$ cat src/rtl/i2c_reg_bridge.sv
// i2c_reg_bridge
// Turns the per-byte event stream of an I2C slave front end into accesses
// on a small register file. The protocol is the usual "write pointer, then
// data" scheme. The first byte after a write START loads the pointer. Every
// later byte is written at the pointer. Master reads return the register at
// the pointer. The pointer auto-increments after every data access and wraps
// modulo NUM_REGS. A host port lets local logic write registers directly.
//
// Ports:
//   clock, reset          system clock, synchronous active-high reset
//   i2c_start, i2c_rw     START/repeated START pulse and its direction (1 = read)
//   i2c_stop              STOP pulse
//   rx_valid, rx_byte     received byte from the slave SIPO
//   tx_req                slave asks for the next byte to transmit
//   tx_byte, tx_valid     byte for the slave PISO, valid pulse
//   host_we/addr/wdata    local register write port
//   regs_flat             all registers, reg i at [8i+7:8i]
//   wr_strobe, wr_addr    one-cycle notification of a committed I2C write
//   ptr                   current register pointer
module i2c_reg_bridge #(
  parameter int NUM_REGS = 16,
  parameter int ADDR_W   = $clog2(NUM_REGS)
) (
  input  logic                  clock,
  input  logic                  reset,
  input  logic                  i2c_start,
  input  logic                  i2c_rw,
  input  logic                  i2c_stop,
  input  logic                  rx_valid,
  input  logic [7:0]            rx_byte,
  input  logic                  tx_req,
  output logic [7:0]            tx_byte,
  output logic                  tx_valid,
  input  logic                  host_we,
  input  logic [ADDR_W-1:0]     host_addr,
  input  logic [7:0]            host_wdata,
  output logic [NUM_REGS*8-1:0] regs_flat,
  output logic                  wr_strobe,
  output logic [ADDR_W-1:0]     wr_addr,
  output logic [ADDR_W-1:0]     ptr
);

  localparam logic [1:0] ST_IDLE    = 2'd0;
  localparam logic [1:0] ST_GET_PTR = 2'd1;
  localparam logic [1:0] ST_WR_DATA = 2'd2;
  localparam logic [1:0] ST_RD_DATA = 2'd3;

  logic [1:0] state;
  logic [7:0] regs [NUM_REGS];
  logic       i2c_wr;

  // A data byte is committed only in WR_DATA, and never when a START arrives
  // in the same cycle: the START restarts the transaction and drops the byte.
  assign i2c_wr = (state == ST_WR_DATA) && rx_valid && !i2c_start;

  // Register file. The host write is issued first so that an I2C write to
  // the same register in the same cycle overrides it. Writes to different
  // registers both land.
  always_ff @(posedge clock) begin
    if (reset) begin
      for (int i = 0; i < NUM_REGS; i++) begin
        regs[i] <= 8'h00;
      end
    end else begin
      if (host_we) begin
        regs[host_addr] <= host_wdata;
      end
      if (i2c_wr) begin
        regs[ptr] <= rx_byte;
      end
    end
  end

  // Transaction FSM, pointer and output pulses. A START takes priority over
  // everything else in its cycle. A STOP lets the current-state action run
  // first, then forces IDLE. The pointer survives both.
  always_ff @(posedge clock) begin
    if (reset) begin
      state     <= ST_IDLE;
      ptr       <= '0;
      tx_byte   <= 8'h00;
      tx_valid  <= 1'b0;
      wr_strobe <= 1'b0;
      wr_addr   <= '0;
    end else begin
      tx_valid  <= 1'b0;
      wr_strobe <= 1'b0;
      if (i2c_start) begin
        state <= i2c_rw ? ST_RD_DATA : ST_GET_PTR;
      end else begin
        case (state)
          ST_GET_PTR: begin
            if (rx_valid) begin
              ptr   <= rx_byte[ADDR_W-1:0];
              state <= ST_WR_DATA;
            end
          end
          ST_WR_DATA: begin
            if (rx_valid) begin
              wr_strobe <= 1'b1;
              wr_addr   <= ptr;
              ptr       <= ptr + ADDR_W'(1);
            end
          end
          ST_RD_DATA: begin
            if (tx_req) begin
              tx_byte  <= regs[ptr];
              tx_valid <= 1'b1;
              ptr      <= ptr + ADDR_W'(1);
            end
          end
          default: begin
          end
        endcase
        if (i2c_stop) begin
          state <= ST_IDLE;
        end
      end
    end
  end

  // Flatten the register array straight from the flops.
  for (genvar g = 0; g < NUM_REGS; g++) begin : g_flat
    assign regs_flat[8*g +: 8] = regs[g];
  end

endmodule

$ cat config.mk
export PLATFORM = ihp-sg13g2
export DESIGN_NAME = i2c_reg_bridge
export DESIGN_NICKNAME = d
export VERILOG_FILES = /design/src/rtl/i2c_reg_bridge.sv
export SDC_FILE = /design/constraint.sdc
export NUM_CORES = 1
export LEC_CHECK = 0
export BUFFER_PORTS_ARGS = -buffer_cell sg13g2_buf_2
export CAP_MARGIN = 10
export CORE_UTILIZATION = 30
export DETAILED_ROUTE_END_ITERATION = 6
export HOLD_SLACK_MARGIN = 0.06
export PLACE_DENSITY = 0.58
export RECOVER_POWER = 50
export SYNTH_ARGS = -nofsm -noshare
export SYNTH_HDL_FRONTEND = slang
export SYNTH_SLANG_ARGS = --single-unit
export TNS_END_PERCENT = 30
$ cat constraint.sdc
create_clock -name clock -period 2.2 [get_ports clock]
set_input_delay 0.33 -clock clock [delete_from_list [all_inputs] [get_ports clock]]
set_output_delay 0.33 -clock clock [all_outputs]
set_load 0.03 [all_outputs]
==> results of run 1 <==
[where the power goes]
part,switching (mW),internal (mW)
Clock,1.00,2.17
Sequential,0.0263,3.69
Combinational,0.238,0.130
[stage by stage]
| step | total power, mW | instances |
|---|---|---|
| global route | 7.46 | 1258 |
| finish | 7.27 | 1258 |
| floorplan | 3.99 | 1033 |
| CTS | 7.29 | 1258 |
| global placement | 4.12 | 1197 |
| detailed placement | 4.12 | 1197 |
[metal layers]
metal	GRT usage [%]	routed length, µm	vias up
Metal1	-	-	3796
Metal2	19.6	23600	3504
Metal3	14.9	23200	159
Metal4	0.0761	1060	2
Metal5	0	15	-
[state kept, by name, summed over array words and instances, names as in the netlist]
name       cells
state          2
tx_valid       1
regs         128
wr_strobe      1
wr_addr        4
tx_byte        8
ptr            4
[worst register-to-register path, stage by stage (launching register included)]
cell	delay [ns]
dfrbpq_1	0.32
buf_1	0.41
mux4_1	0.37
a221oi_1	0.32
a221oi_1	0.13
[cell type report]
| class | instances | area [µm²] |
|---|---|---|
| clock inverter | 12 | 65.3 |
| tie | 148 | 1070 |
| fill | 3493 | 33900 |
| inverter | 33 | 180 |
| sequential | 148 | 7250 |
| clock buffer | 49 | 1500 |
| timing repair buffer | 273 | 2050 |
| multi-input combinational | 595 | 8210 |
[worst paths after layout]
check                                from                 endpoint  slack (ns)
setup / recovery      ptr[1]$_SDFFE_PP0P_  tx_byte[0]$_SDFFE_PP0P_        0.51
hold / removal                     i2c_rw    state[1]$_SDFFE_PP0P_        0.15
setup reg to reg      ptr[1]$_SDFFE_PP0P_  tx_byte[0]$_SDFFE_PP0P_        0.51
hold reg to reg   wr_addr[0]$_SDFFE_PP0P_  wr_addr[0]$_SDFFE_PP0P_        0.30
[layout by cell type, fill, tap and decap left out, drive strengths merged]
master and n:
a21o 3, a21oi 50, a221oi 18, a22oi 17, and2 18, and3 2, and4 3, buf 322
dfrbpq 148, inv 45, mux2 220, mux4 24, nand2 46, nand2b 3, nand3 5, nand4 2
nor2 28, nor2b 115, nor3 22, nor4 5, o21ai 10, or2 3, or4 1, tiehi 148
[kinds of logic (layout without fill, tap and decap cells)]
| logic type | after synthesis | after routing | synth area share [%] |
|---|---|---|---|
| AND/OR/NAND/NOR | 253 | 253 | 13.6 |
| multiplexers | 244 | 244 | 29.5 |
| flip-flops | 148 | 148 | 43.6 |
| buffers and inverters | 142 | 367 | 7.11 |
| AO/OA/AOI/OAI | 98 | 98 | 6.21 |
| other | 1 | 148 | 0.0436 |
==> impl_results.md, run 1 <==
* Post-route cell area at 20300 µm²
* Num rows at 61
* Yosys cell types at 32
* Core Area at 54200 µm²
* Largest net degree at the start of global routing at 17
* Num ports at 174
* Leak at 2210 nW
* Max-fanout violation count at 1
* Critical path cell sequence: buf_1 -> mux4_1 -> a221oi_1 -> a221oi_1
* Initial core utilization at 30.7%
* DIE WIDTH at 271 µm
* Layout area overhead at 22.1%
* GP Congestion at 0.535
* Post-Route Utilization at 37.5%
* Cts hold-fix bufs at 0
* Setup WS post-layout at ~0.5 ns
* CP bufs+invs at 1
* GR Util All Layers at 8.53%
* Vias per cell at a little under 6
* Via count at ~7500
* DP Wirelength at between 30 and 40 mm
* Area contributors post-synth: dfrbpq_1 44%, mux2_1 24%, nor2b_1 6.2%
* Endpoint type of the worst setup path: flip-flop
* Least-Margin Pin Slew at 0.763 ns
* Hold WS at between 0.1 and 0.15 ns
* Delay-heaviest family, CP: compound AO/OA/AOI/OAI gates
* Minimum clock period at around 1.7 ns
* Setup CP Type: reg2reg
* Failing checks: max-fanout violations
* Post-DP Area at about 19000 µm²
* Most frequent cell after synthesis: mux2_1
* Number of global-route vias before repair at 7844
* Worst setup SP type: flip-flop
* Yosys top cell area share at 43.6%
* Post-CTS setup buffers at 0
* Worst hold stages at 3
* Seq/Total Area, Yosys at 43.6%
* Synth Instances at 886
* Initial antenna violation count at 0
* Share of cells above drive strength 1 at 7.71%
* Hold WC Path Type: in2reg
* Max Cap Viol at 0
* Reg clk slew, reported paths at 0.03 ns
* Most frequent cells after synthesis: 220 x mux2_1, 148 x dfrbpq_1, 114 x nor2b_1, 66 x buf_1, 49 x a21oi_1
* Later-pin clock latency in the skew report at 0.37 ns
* CTS root buf: buf_8
* Outcome: complete, but fails checks
* CTS Buf Count at 49
* FF+latch count, synth at 148
* Gates resized, CTS repair at 0
* Worst EP arrival at around 1.9 ns
* CTS tree: done
* Total clock sinks at 148
* Drt drc at 0
* Mapped Area at 16600 µm²
* R2R cell count at 4
* Power Dens Cells at 357 nW/µm²
* Largest area contributor in the netlist: dfrbpq_1
* Slew HR at between 60% and 70%
* Final worst-path cycle share at 77.0%
* N_diodes at 0
* Slowest cell on the critical path: buf_1
* YS warnings at 1
* Die Height at 271 µm
* Crit Path Max Fanout at 8
* WL/cell at between 30 and 40 µm
* Slew Limit Fails at 0
* Setup Skew at 0.00596 ns
* Cell mode on critical path: a221oi_1
* Nets at 1276
* F_max at 590 MHz
* ANT nets after route at 0
* # port buffers at 173
* TNS Setup at 0 ns
* RSZ-0062 raised after global routing: false
* Die ar. at 73200 µm²
* Iter 0 DRT Violations at 411
* Final-report setup violation count at 0
* Crit path depth at 4
* Syn_area_per_cell at 18.8 µm²
* VDD IR-drop max at between 8000 and 9000 µV
* Final hold vios at 0
* Remaining Overflow, GRT at 0
* Required time worst endpoint at 2.43 ns
* Post-synth top flop: dfrbpq_1
* H-Tree Depth at 5
* Drt first pass iters at 4
* First-pass GRT wire length at roughly 68 mm
* DP Worst Slack at a little over 0.4 ns
* CP peak stage delay at 0.41 ns
* Max clock buf depth at 3
* Total Wirelength at 47.9 mm
* Tap Count at 0
No activity file was read; power rests on OpenSTA's default activity.
==> run 2, diff against run 1 <==
==> constraint.sdc (replaced) <==
create_clock -name clock -period 1.6 [get_ports clock]
set_input_delay 0.24 -clock clock [delete_from_list [all_inputs] [get_ports clock]]
set_output_delay 0.24 -clock clock [all_outputs]
set_load 0.03 [all_outputs]
==> impl_results.md, run 2 (synthesized netlist as in run 1, its figures left out) <==
* GR Util All Layers at 8.58% (was 8.53%)
* Metal3 routed WL at 23.0 mm (was 23.2 mm)
* Drt first pass iters at 5 (was 4)
* Vias per cell at 5.83 (was 5.93)
* Max Cap Viol at 0 (unchanged)
* Clock share of power at 43.7% (about the same)
* Tap Count at 0 (unchanged)
* Commonest non-fill, non-tap cells in the layout: 241 x buf_1, 220 x mux2_1, 148 x dfrbpq_1, 148 x tiehi, 114 x nor2b_1 (was 237 x buf_1, 220 x mux2_1, 148 x dfrbpq_1, 148 x tiehi, 114 x nor2b_1)
* DP Wirelength at 37.8 mm (was 37.1 mm)
* Internal at 8.26 mW (was 6.00 mW)
* CTS tree: done (unchanged)
* Worst EP arrival at 1.73 ns (was 1.92 ns)
* Psw at 1.75 mW (was 1.27 mW)
* Flop pwr share at 51.1% (was 51.2%)
* Largest Register: regs (unchanged)
* Leak at 2190 nW (was 2210 nW)
* VDD IR-drop max at 10600 µV (was 8540 µV)
* Hold WC Path Type: in2reg (unchanged)
* DIE WIDTH at 271 µm (unchanged)
* Outcome: complete, but fails checks (unchanged)
* Reg clk slew, reported paths at 0.03 ns (about the same)
* Via count at 7516 (was 7461)
* Power Dens Cells at 483 nW/µm² (was 357 nW/µm²)
* Slew Limit Fails at 0 (unchanged)
* Most common cell after layout, fill and taps aside: buf_1 (unchanged)
* # port buffers at 173 (unchanged)
* Failing checks: max-fanout violations (unchanged)
* RSZ-0062 raised after global routing: false (unchanged)
* Slew HR at 86.8% (was 69.6%)
* Hold WS at 0.0996 ns (was 0.150 ns)
* ANT nets after route at 0 (unchanged)
* Layout area overhead at 24.3% (was 22.1%)
* Setup WS post-layout at 0.124 ns (was 0.506 ns)
* Max-fanout violation count at 1 (unchanged)
* Biggest regs: regs: 128 flops, tx_byte: 8 flops (unchanged)
* Initial antenna violation count at 0 (unchanged)
* Nets at 1307 (was 1276)
* H-Tree Depth at 5 (unchanged)
* Final-report setup violation count at 0 (unchanged)
* CTS root buf: buf_8 (unchanged)
* Grt peak-use layer: Metal2 (unchanged)
* Final worst-path cycle share at 92.3% (was 77.0%)
* Post-CTS setup buffers at 0 (unchanged)
* GP Congestion at 0.532 (was 0.535)
* Wire length on Metal2 at 23.7 mm (was 23.6 mm)
* F_max at 677 MHz (was 590 MHz)
* WL/cell at 37.1 µm (was 38.0 µm)
* Required time worst endpoint at 1.85 ns (was 2.43 ns)
* Largest net degree at the start of global routing at 17 (unchanged)
* Die Height at 271 µm (unchanged)
* Final hold vios at 0 (unchanged)
* Worst setup SP type: flip-flop (unchanged)
* Worst setup path startpoint: state[1]$_SDFFE_PP0P_ (was ptr[1]$_SDFFE_PP0P_)
* Hold_sp: rx_byte[6] (was i2c_rw)
* Least-Margin Pin Slew at 0.331 ns (was 0.763 ns)
* DP Worst Slack at 0.0470 ns (was 0.403 ns)
* Num rows at 61 (unchanged)
* Remaining Overflow, GRT at 0 (unchanged)
* Max clock buf depth at 3 (unchanged)
* Crit Path Max Fanout at 8 (unchanged)
* Total power at 10.0 mW (was 7.27 mW)
* Metal3 Use GR at 14.8% (was 14.9%)
* Metal4 wire len at 1.02 mm (was 1.06 mm)
* Metal4 Usage GRT at 0.111% (was 0.0761%)
* Total Wirelength at 47.8 mm (was 47.9 mm)
* CTS Buf Count at 49 (unchanged)
* Multi-input gate area at 8210 µm² (about the same)
* Max FFs per register at 128 (unchanged)
* Num ports at 174 (unchanged)
* Total clock sinks at 148 (unchanged)
* TNS Setup at 0 ns (unchanged)
* # fillers at 3477 (was 3493)
* Initial core utilization at 30.7% (unchanged)
* Core Area at 54200 µm² (unchanged)
* Endpoint type of the worst setup path: flip-flop (unchanged)
* Setup CP Type: reg2reg (unchanged)
* Number of global-route vias before repair at 7968 (was 7844)
* Die ar. at 73200 µm² (unchanged)
* Sw Ratio at 17.4% (about the same)
* Later-pin clock latency in the skew report at 0.37 ns (about the same)
* Comb pwr share at 5.2% (was 5.1%)
* Worst r2r src: state[1]$_SDFFE_PP0P_ (was ptr[1]$_SDFFE_PP0P_)
* Minimum clock period at 1.48 ns (was 1.69 ns)
* Drt drc at 0 (unchanged)
* Setup Skew at 0.00635 ns (was 0.00596 ns)
* Cells after DPL at 1226 (was 1197)
* Sequential cell area at 7250 µm² (unchanged)
* Final cell count without fillers at 1289 (was 1258)
* First-pass GRT wire length at 68.1 mm (was 67.6 mm)
* Share of cells above drive strength 1 at 9.54% (was 7.71%)
* N_diodes at 0 (unchanged)
* Iter 0 DRT Violations at 376 (was 411)
* Global Route Metal2 Usage at 19.8% (was 19.6%)
[run 2: cell types whose count changed in the layout (fill, tap and decap cells not counted)]
cell | previous run | this run
nand2_1 | 40 | 39
dlygate4sd3_1 | 0 | 2
buf_4 | 0 | 4
nand2_2 | 6 | 7
buf_2 | 36 | 53
buf_8 | 33 | 37
buf_1 | 237 | 241
[run 2: per-layer routing]
metal | share of wire [%] | vias up
Metal3 | 48 | 142
Metal4 | 2.1 | 4
Metal5 | 0.067 | -
Metal1 | - | 3860
Metal2 | 50 | 3510
[run 2: timing repair]
item | in CTS | in global routing
gates resized for setup | 0 | 1
endpoints found under the setup margin | 0 | 2
hold buffers | 2 | 0
hold endpoints to repair | 1 | 0
[run 2: worst paths after layout]
| kind | cells after the start | slack [ns] | to |
|---|---|---|---|
| worst min-delay path | 2 | 0.1 | regs[2][6]$_DFFE_PP_ |
| worst max register to register | 6 | 0.12 | regs[8][4]$_DFFE_PP_ |
| worst min register to register | 2 | 0.30 | wr_addr[3]$_SDFFE_PP0P_ |
| worst max-delay path | 6 | 0.12 | regs[8][4]$_DFFE_PP_ |
[run 2: area by class of cell]
cell class	count	area share (%)
Clock inverter	12	0.316
Tie cell	148	5.19
Clock buffer	49	7.27
Multi-Input combinational cell	595	39.7
Timing Repair Buffer	304	11.7
Inverter	33	0.868
Sequential cell	148	35.0
[run 2: through the flow]
stage	util (%)	instance area [µm²]
floorplan	-	17700
global placement	35.7	19400
detailed placement	35.7	19400
CTS	38.6	21000
global route	38.2	20700
finish	38.2	20700
[run 2: power by group through the flow]
stage          sequential (mW)  combinational, mW  clock, mW
2_1_floorplan             5.18              0.307          0
3_3_place_gp              5.16              0.523          0
3_5_place_dp              5.16              0.527          0
4_1_cts                   5.11              0.532       4.40
5_1_grt                   5.12              0.575       4.58
6_report                  5.11              0.524       4.37
[run 2: critical path: stages, from the launching register on]
cell and delay (ns):
dfrbpq_1 0.24, nand2_1 0.15, or2_1 0.21, nor4_2 0.10
buf_1 0.20, nand2_2 0.25, mux2_1 0.19
==> run 3, diff against run 2 <==
--- a/config.mk
+++ b/config.mk
@@ -5,13 +5,15 @@
 export SDC_FILE = /design/constraint.sdc
 export NUM_CORES = 1
 export LEC_CHECK = 0
-export BUFFER_PORTS_ARGS = -buffer_cell sg13g2_buf_2
+export ABC_AREA = 1
 export CAP_MARGIN = 10
 export CORE_UTILIZATION = 30
 export DETAILED_ROUTE_END_ITERATION = 6
+export DONT_BUFFER_PORTS = 1
 export HOLD_SLACK_MARGIN = 0.06
-export PLACE_DENSITY = 0.58
+export PLACE_DENSITY = 0.54
 export RECOVER_POWER = 50
+export REMOVE_ABC_BUFFERS = 1
 export SYNTH_ARGS = -nofsm -noshare
 export SYNTH_HDL_FRONTEND = slang
 export SYNTH_SLANG_ARGS = --single-unit
==> impl_results.md, run 3 <==
* Outcome: complete, but fails checks (unchanged)
* Failing checks: max-fanout violations (unchanged)
* Yosys top cell area share at 43.7% (was 43.6%)
* Remaining Overflow, GRT at 0 (unchanged)
* Compound-cell area share of the yosys netlist at 15.1% (was 6.21%)
* Internal at 8.22 mW (was 8.26 mW)
* Sw Ratio at 18.6% (was 17.4%)
* Nets at 1523 (was 1307)
* Slew Limit Fails at 0 (unchanged)
* Post-synth top flop: dfrbpq_1 (unchanged)
* Worst EP arrival at 1.78 ns (was 1.73 ns)
* Via count at 9566 (was 7516)
* Power Dens Cells at 510 nW/µm² (was 483 nW/µm²)
* RSZ-0062 raised after global routing: true (was false)
* Final hold vios at 0 (unchanged)
* F_max at 659 MHz (was 677 MHz)
* WL/cell at 36.8 µm (was 37.1 µm)
* Setup Skew at 0.00687 ns (was 0.00635 ns)
* Least-Margin Pin Slew at 0.359 ns (was 0.331 ns)
* N_diodes at 0 (unchanged)
* GR Util All Layers at 9.69% (was 8.58%)
* # fillers at 3590 (was 3477)
* Psw at 1.88 mW (was 1.75 mW)
* Most frequent cell after synthesis: nand2_1 (was mux2_1)
* Final-report setup violation count at 0 (unchanged)
* Iter 0 DRT Violations at 770 (was 376)
* Cells after DPL at 1404 (was 1226)
* Post-synthesis simple-gate area fraction at 31.9% (was 13.6%)
* Yosys cell types at 26 (was 32)
* Largest area contributor in the netlist: dfrbpq_1 (unchanged)
* Seq/Total Area, Yosys at 43.7% (was 43.6%)
* Initial core utilization at 30.7% (about the same)
* GP Congestion at 0.489 (was 0.532)
* Crit path to: tx_byte[2]$_SDFFE_PP0P_ (was regs[8][4]$_DFFE_PP_)
* Worst setup path startpoint: ptr[0]$_SDFFE_PP0P_ (was state[1]$_SDFFE_PP0P_)
* Worst r2r src: ptr[0]$_SDFFE_PP0P_ (was state[1]$_SDFFE_PP0P_)
* Slew HR at 85.7% (was 86.8%)
* Minimum clock period at 1.52 ns (was 1.48 ns)
* VDD IR-drop max at 22000 µV (was 10600 µV)
* Mux cell area share after synthesis at 0% (was 29.5%)
* Hold WC Path Type: in2reg (unchanged)
* CTS root buf: buf_8 (unchanged)
* Tap Count at 0 (unchanged)
* ANT nets after route at 0 (unchanged)
* Flop pwr share at 51.4% (was 51.1%)
* FF+latch count, synth at 148 (unchanged)
* Wire length on Metal2 at 26.8 mm (was 23.7 mm)
* Leak at 2220 nW (was 2190 nW)
* CP peak stage delay at 0.26 ns (was 0.25 ns)
* Metal3 routed WL at 25.7 mm (was 23.0 mm)
* Slowest cell on the critical path: dfrbpq_1 (was nand2_2)
* R2R cell count at 12 (was 6)
* Largest net degree at the start of global routing at 17 (unchanged)
* Drt first pass iters at 5 (unchanged)
* Largest family of logic cells by synthesized area: simple AND/OR/NAND/NOR gates (was multiplexers)
* Endpoint type of the worst setup path: flip-flop (unchanged)
* Mapped Area at 16600 µm² (about the same)
* Num rows at 61 (unchanged)
* Max-fanout violation count at 1 (unchanged)
* Layout area overhead at 19.3% (was 24.3%)
* Reg2reg setup slack at 0.08 ns (was 0.12 ns)
* Largest Register: regs (unchanged)
* Delay-heaviest family, CP: simple AND/OR/NAND/NOR gates (unchanged)
* Later-pin clock latency in the skew report at 0.38 ns (was 0.37 ns)
* Syn_area_per_cell at 13.8 µm² (was 18.8 µm²)
* DIE WIDTH at 270 µm (was 271 µm)
* Most common cell after layout, fill and taps aside: nand2_1 (was buf_1)
* H-Tree Depth at 5 (unchanged)
* Max Cap Viol at 0 (unchanged)
* Commonest non-fill, non-tap cells in the layout: 245 x nand2_1, 190 x o21ai_1, 148 x buf_1, 148 x dfrbpq_1, 148 x tiehi (was 241 x buf_1, 220 x mux2_1, 148 x dfrbpq_1, 148 x tiehi, 114 x nor2b_1)
* Critical path cell sequence: buf_2 -> nor2_1 -> buf_2 -> buf_1 -> nand2_1 -> nand2_1 -> nor2_1 -> nor2b_1 -> nor2_1 -> nand2_1 -> nor2b_1 -> nor2b_1 (was nand2_1 -> or2_1 -> nor4_2 -> buf_1 -> nand2_2 -> mux2_1)
* Number of global-route vias before repair at 8867 (was 7968)
* Share of cells above drive strength 1 at 8.31% (was 9.54%)
* Num ports at 174 (unchanged)
* Worst r2r dst: tx_byte[2]$_SDFFE_PP0P_ (was regs[8][4]$_DFFE_PP_)
* Clock share of power at 43.5% (was 43.7%)
* Crit Path Max Fanout at 8 (unchanged)
* Metal4 wire len at 2.74 mm (was 1.02 mm)
* Reg clk slew, reported paths at 0.03 ns (about the same)
* Final cell count without fillers at 1505 (was 1289)
* Required time worst endpoint at 1.86 ns (was 1.85 ns)
* Die Height at 270 µm (was 271 µm)
* Worst setup SP type: flip-flop (unchanged)
* Max clock buf depth at 3 (unchanged)
* Core Area at 54100 µm² (was 54200 µm²)
* Biggest regs: regs: 128 flops, tx_byte: 8 flops (unchanged)
* DP Wirelength at 41.4 mm (was 37.8 mm)
* Hold WS at 0.0906 ns (was 0.0996 ns)
* Comb pwr share at 5.1% (was 5.2%)
* Synth Instances at 1205 (was 886)
* Setup CP Type: reg2reg (unchanged)
* Drt drc at 0 (unchanged)
* Die ar. at 73000 µm² (was 73200 µm²)
* Most frequent cells after synthesis: 245 x nand2_1, 190 x o21ai_1, 148 x dfrbpq_1, 120 x nor2_1, 113 x nand4_1 (was 220 x mux2_1, 148 x dfrbpq_1, 114 x nor2b_1, 66 x buf_1, 49 x a21oi_1)
* # port buffers at 0 (was 173)
* XOR/XNOR share of the synthesized area at 0.0875% (was 0%)
* CTS tree: done (unchanged)
* Initial antenna violation count at 1 (was 0)
* Total Wirelength at 55.3 mm (was 47.8 mm)
* First-pass GRT wire length at 75.9 mm (was 68.1 mm)
* Max FFs per register at 128 (unchanged)
* CP bufs+invs at 3 (was 1)
* Final worst-path cycle share at 94.8% (was 92.3%)
* Crit path depth at 12 (was 6)
* Area contributors post-synth: dfrbpq_1 44%, nand2_1 11%, o21ai_1 10% (was dfrbpq_1 44%, mux2_1 24%, nor2b_1 6.2%)
* Total clock sinks at 148 (unchanged)
* CTS Buf Count at 49 (unchanged)
* Vias per cell at 6.36 (was 5.83)
* YS warnings at 1 (unchanged)
## run 3: cell types whose count changed after synthesis, sizes merged, moves of 89 or more
cell and delta:
mux2 -220, nand2 +227, nand4 +111, nor2 +103, nor2b -89, o21ai +180
## run 3: through the flow
stage	TNS, ns	util [%]	total power [mW]	setup slack (ns)	cell area [µm²]
2_1_floorplan	-150.05	-	5.42	-1.36	16400
3_3_place_gp	0	32.7	5.63	0.0940	17700
3_5_place_dp	0	32.7	5.63	0.0651	17700
4_1_cts	0	36.3	10.1	0.0271	19700
5_1_grt	-0.00636	36.6	10.4	-0.00572	19800
6_report	0	36.6	10.1	0.0834	19800
## run 3: tightest hold or removal path: cells and delay by family
family / cells / cell delay (ns)
and+or+nand+nor: 3 / 0.19
## run 3: power by group through the flow
stage	Combinational, mW	Clock (mW)	Sequential (mW)
5_1_grt	0.563	4.59	5.20
3_3_place_gp	0.393	0	5.24
4_1_cts	0.489	4.40	5.20
3_5_place_dp	0.394	0	5.24
6_report	0.514	4.39	5.19
2_1_floorplan	0.204	0	5.22
## run 3: logic make-up (layout without fill, tap and decap cells)
logic type      after synthesis  after routing
other cells                   1            148
flops                       148            148
buf+inv                     161            314
xor+xnor                      1              1
compound gates              271            271
simple gates                623            623
## run 3: how the worst min path moves through the flow
stage | from | endpoint | slack, ns | cells after the start
finish | rx_valid | state[1]$_SDFFE_PP0P_ | 0.09 | 3
global route | rx_valid | state[1]$_SDFFE_PP0P_ | 0.07 | 3
CTS | rx_valid | state[1]$_SDFFE_PP0P_ | 0.07 | 3
detailed placement | reset | state[0]$_SDFFE_PP0P_ | 0.33 | 1
global placement | reset | state[0]$_SDFFE_PP0P_ | 0.33 | 1
floorplan | reset | state[0]$_SDFFE_PP0P_ | 0.29 | 1
## run 3: area by class of cell
| type | instances | area [µm²] | share of cell area [%] |
|---|---|---|---|
| tie cells | 148 | 1070 | 5.42 |
| repair buffers | 202 | 1810 | 9.14 |
| multi-input cells | 895 | 7810 | 39.4 |
| clock buffers | 49 | 1500 | 7.60 |
| clock inverters | 12 | 65.3 | 0.330 |
| inverters | 51 | 287 | 1.45 |
| flip-flops and latches | 148 | 7250 | 36.6 |
## run 3: timing repair
action                                  in CTS  in global routing
setup buffers                                0                  0
hold endpoints to repair                   115                  0
endpoints found under the setup margin       0                 26
hold buffers                                24                  0
gates resized for setup                      0                  6
## run 3: metal layers
layer	GRT usage [%]	share of wire, %
Metal5	0	0.094
Metal4	0.588	5.0
Metal3	16.0	47
Metal2	22.8	48
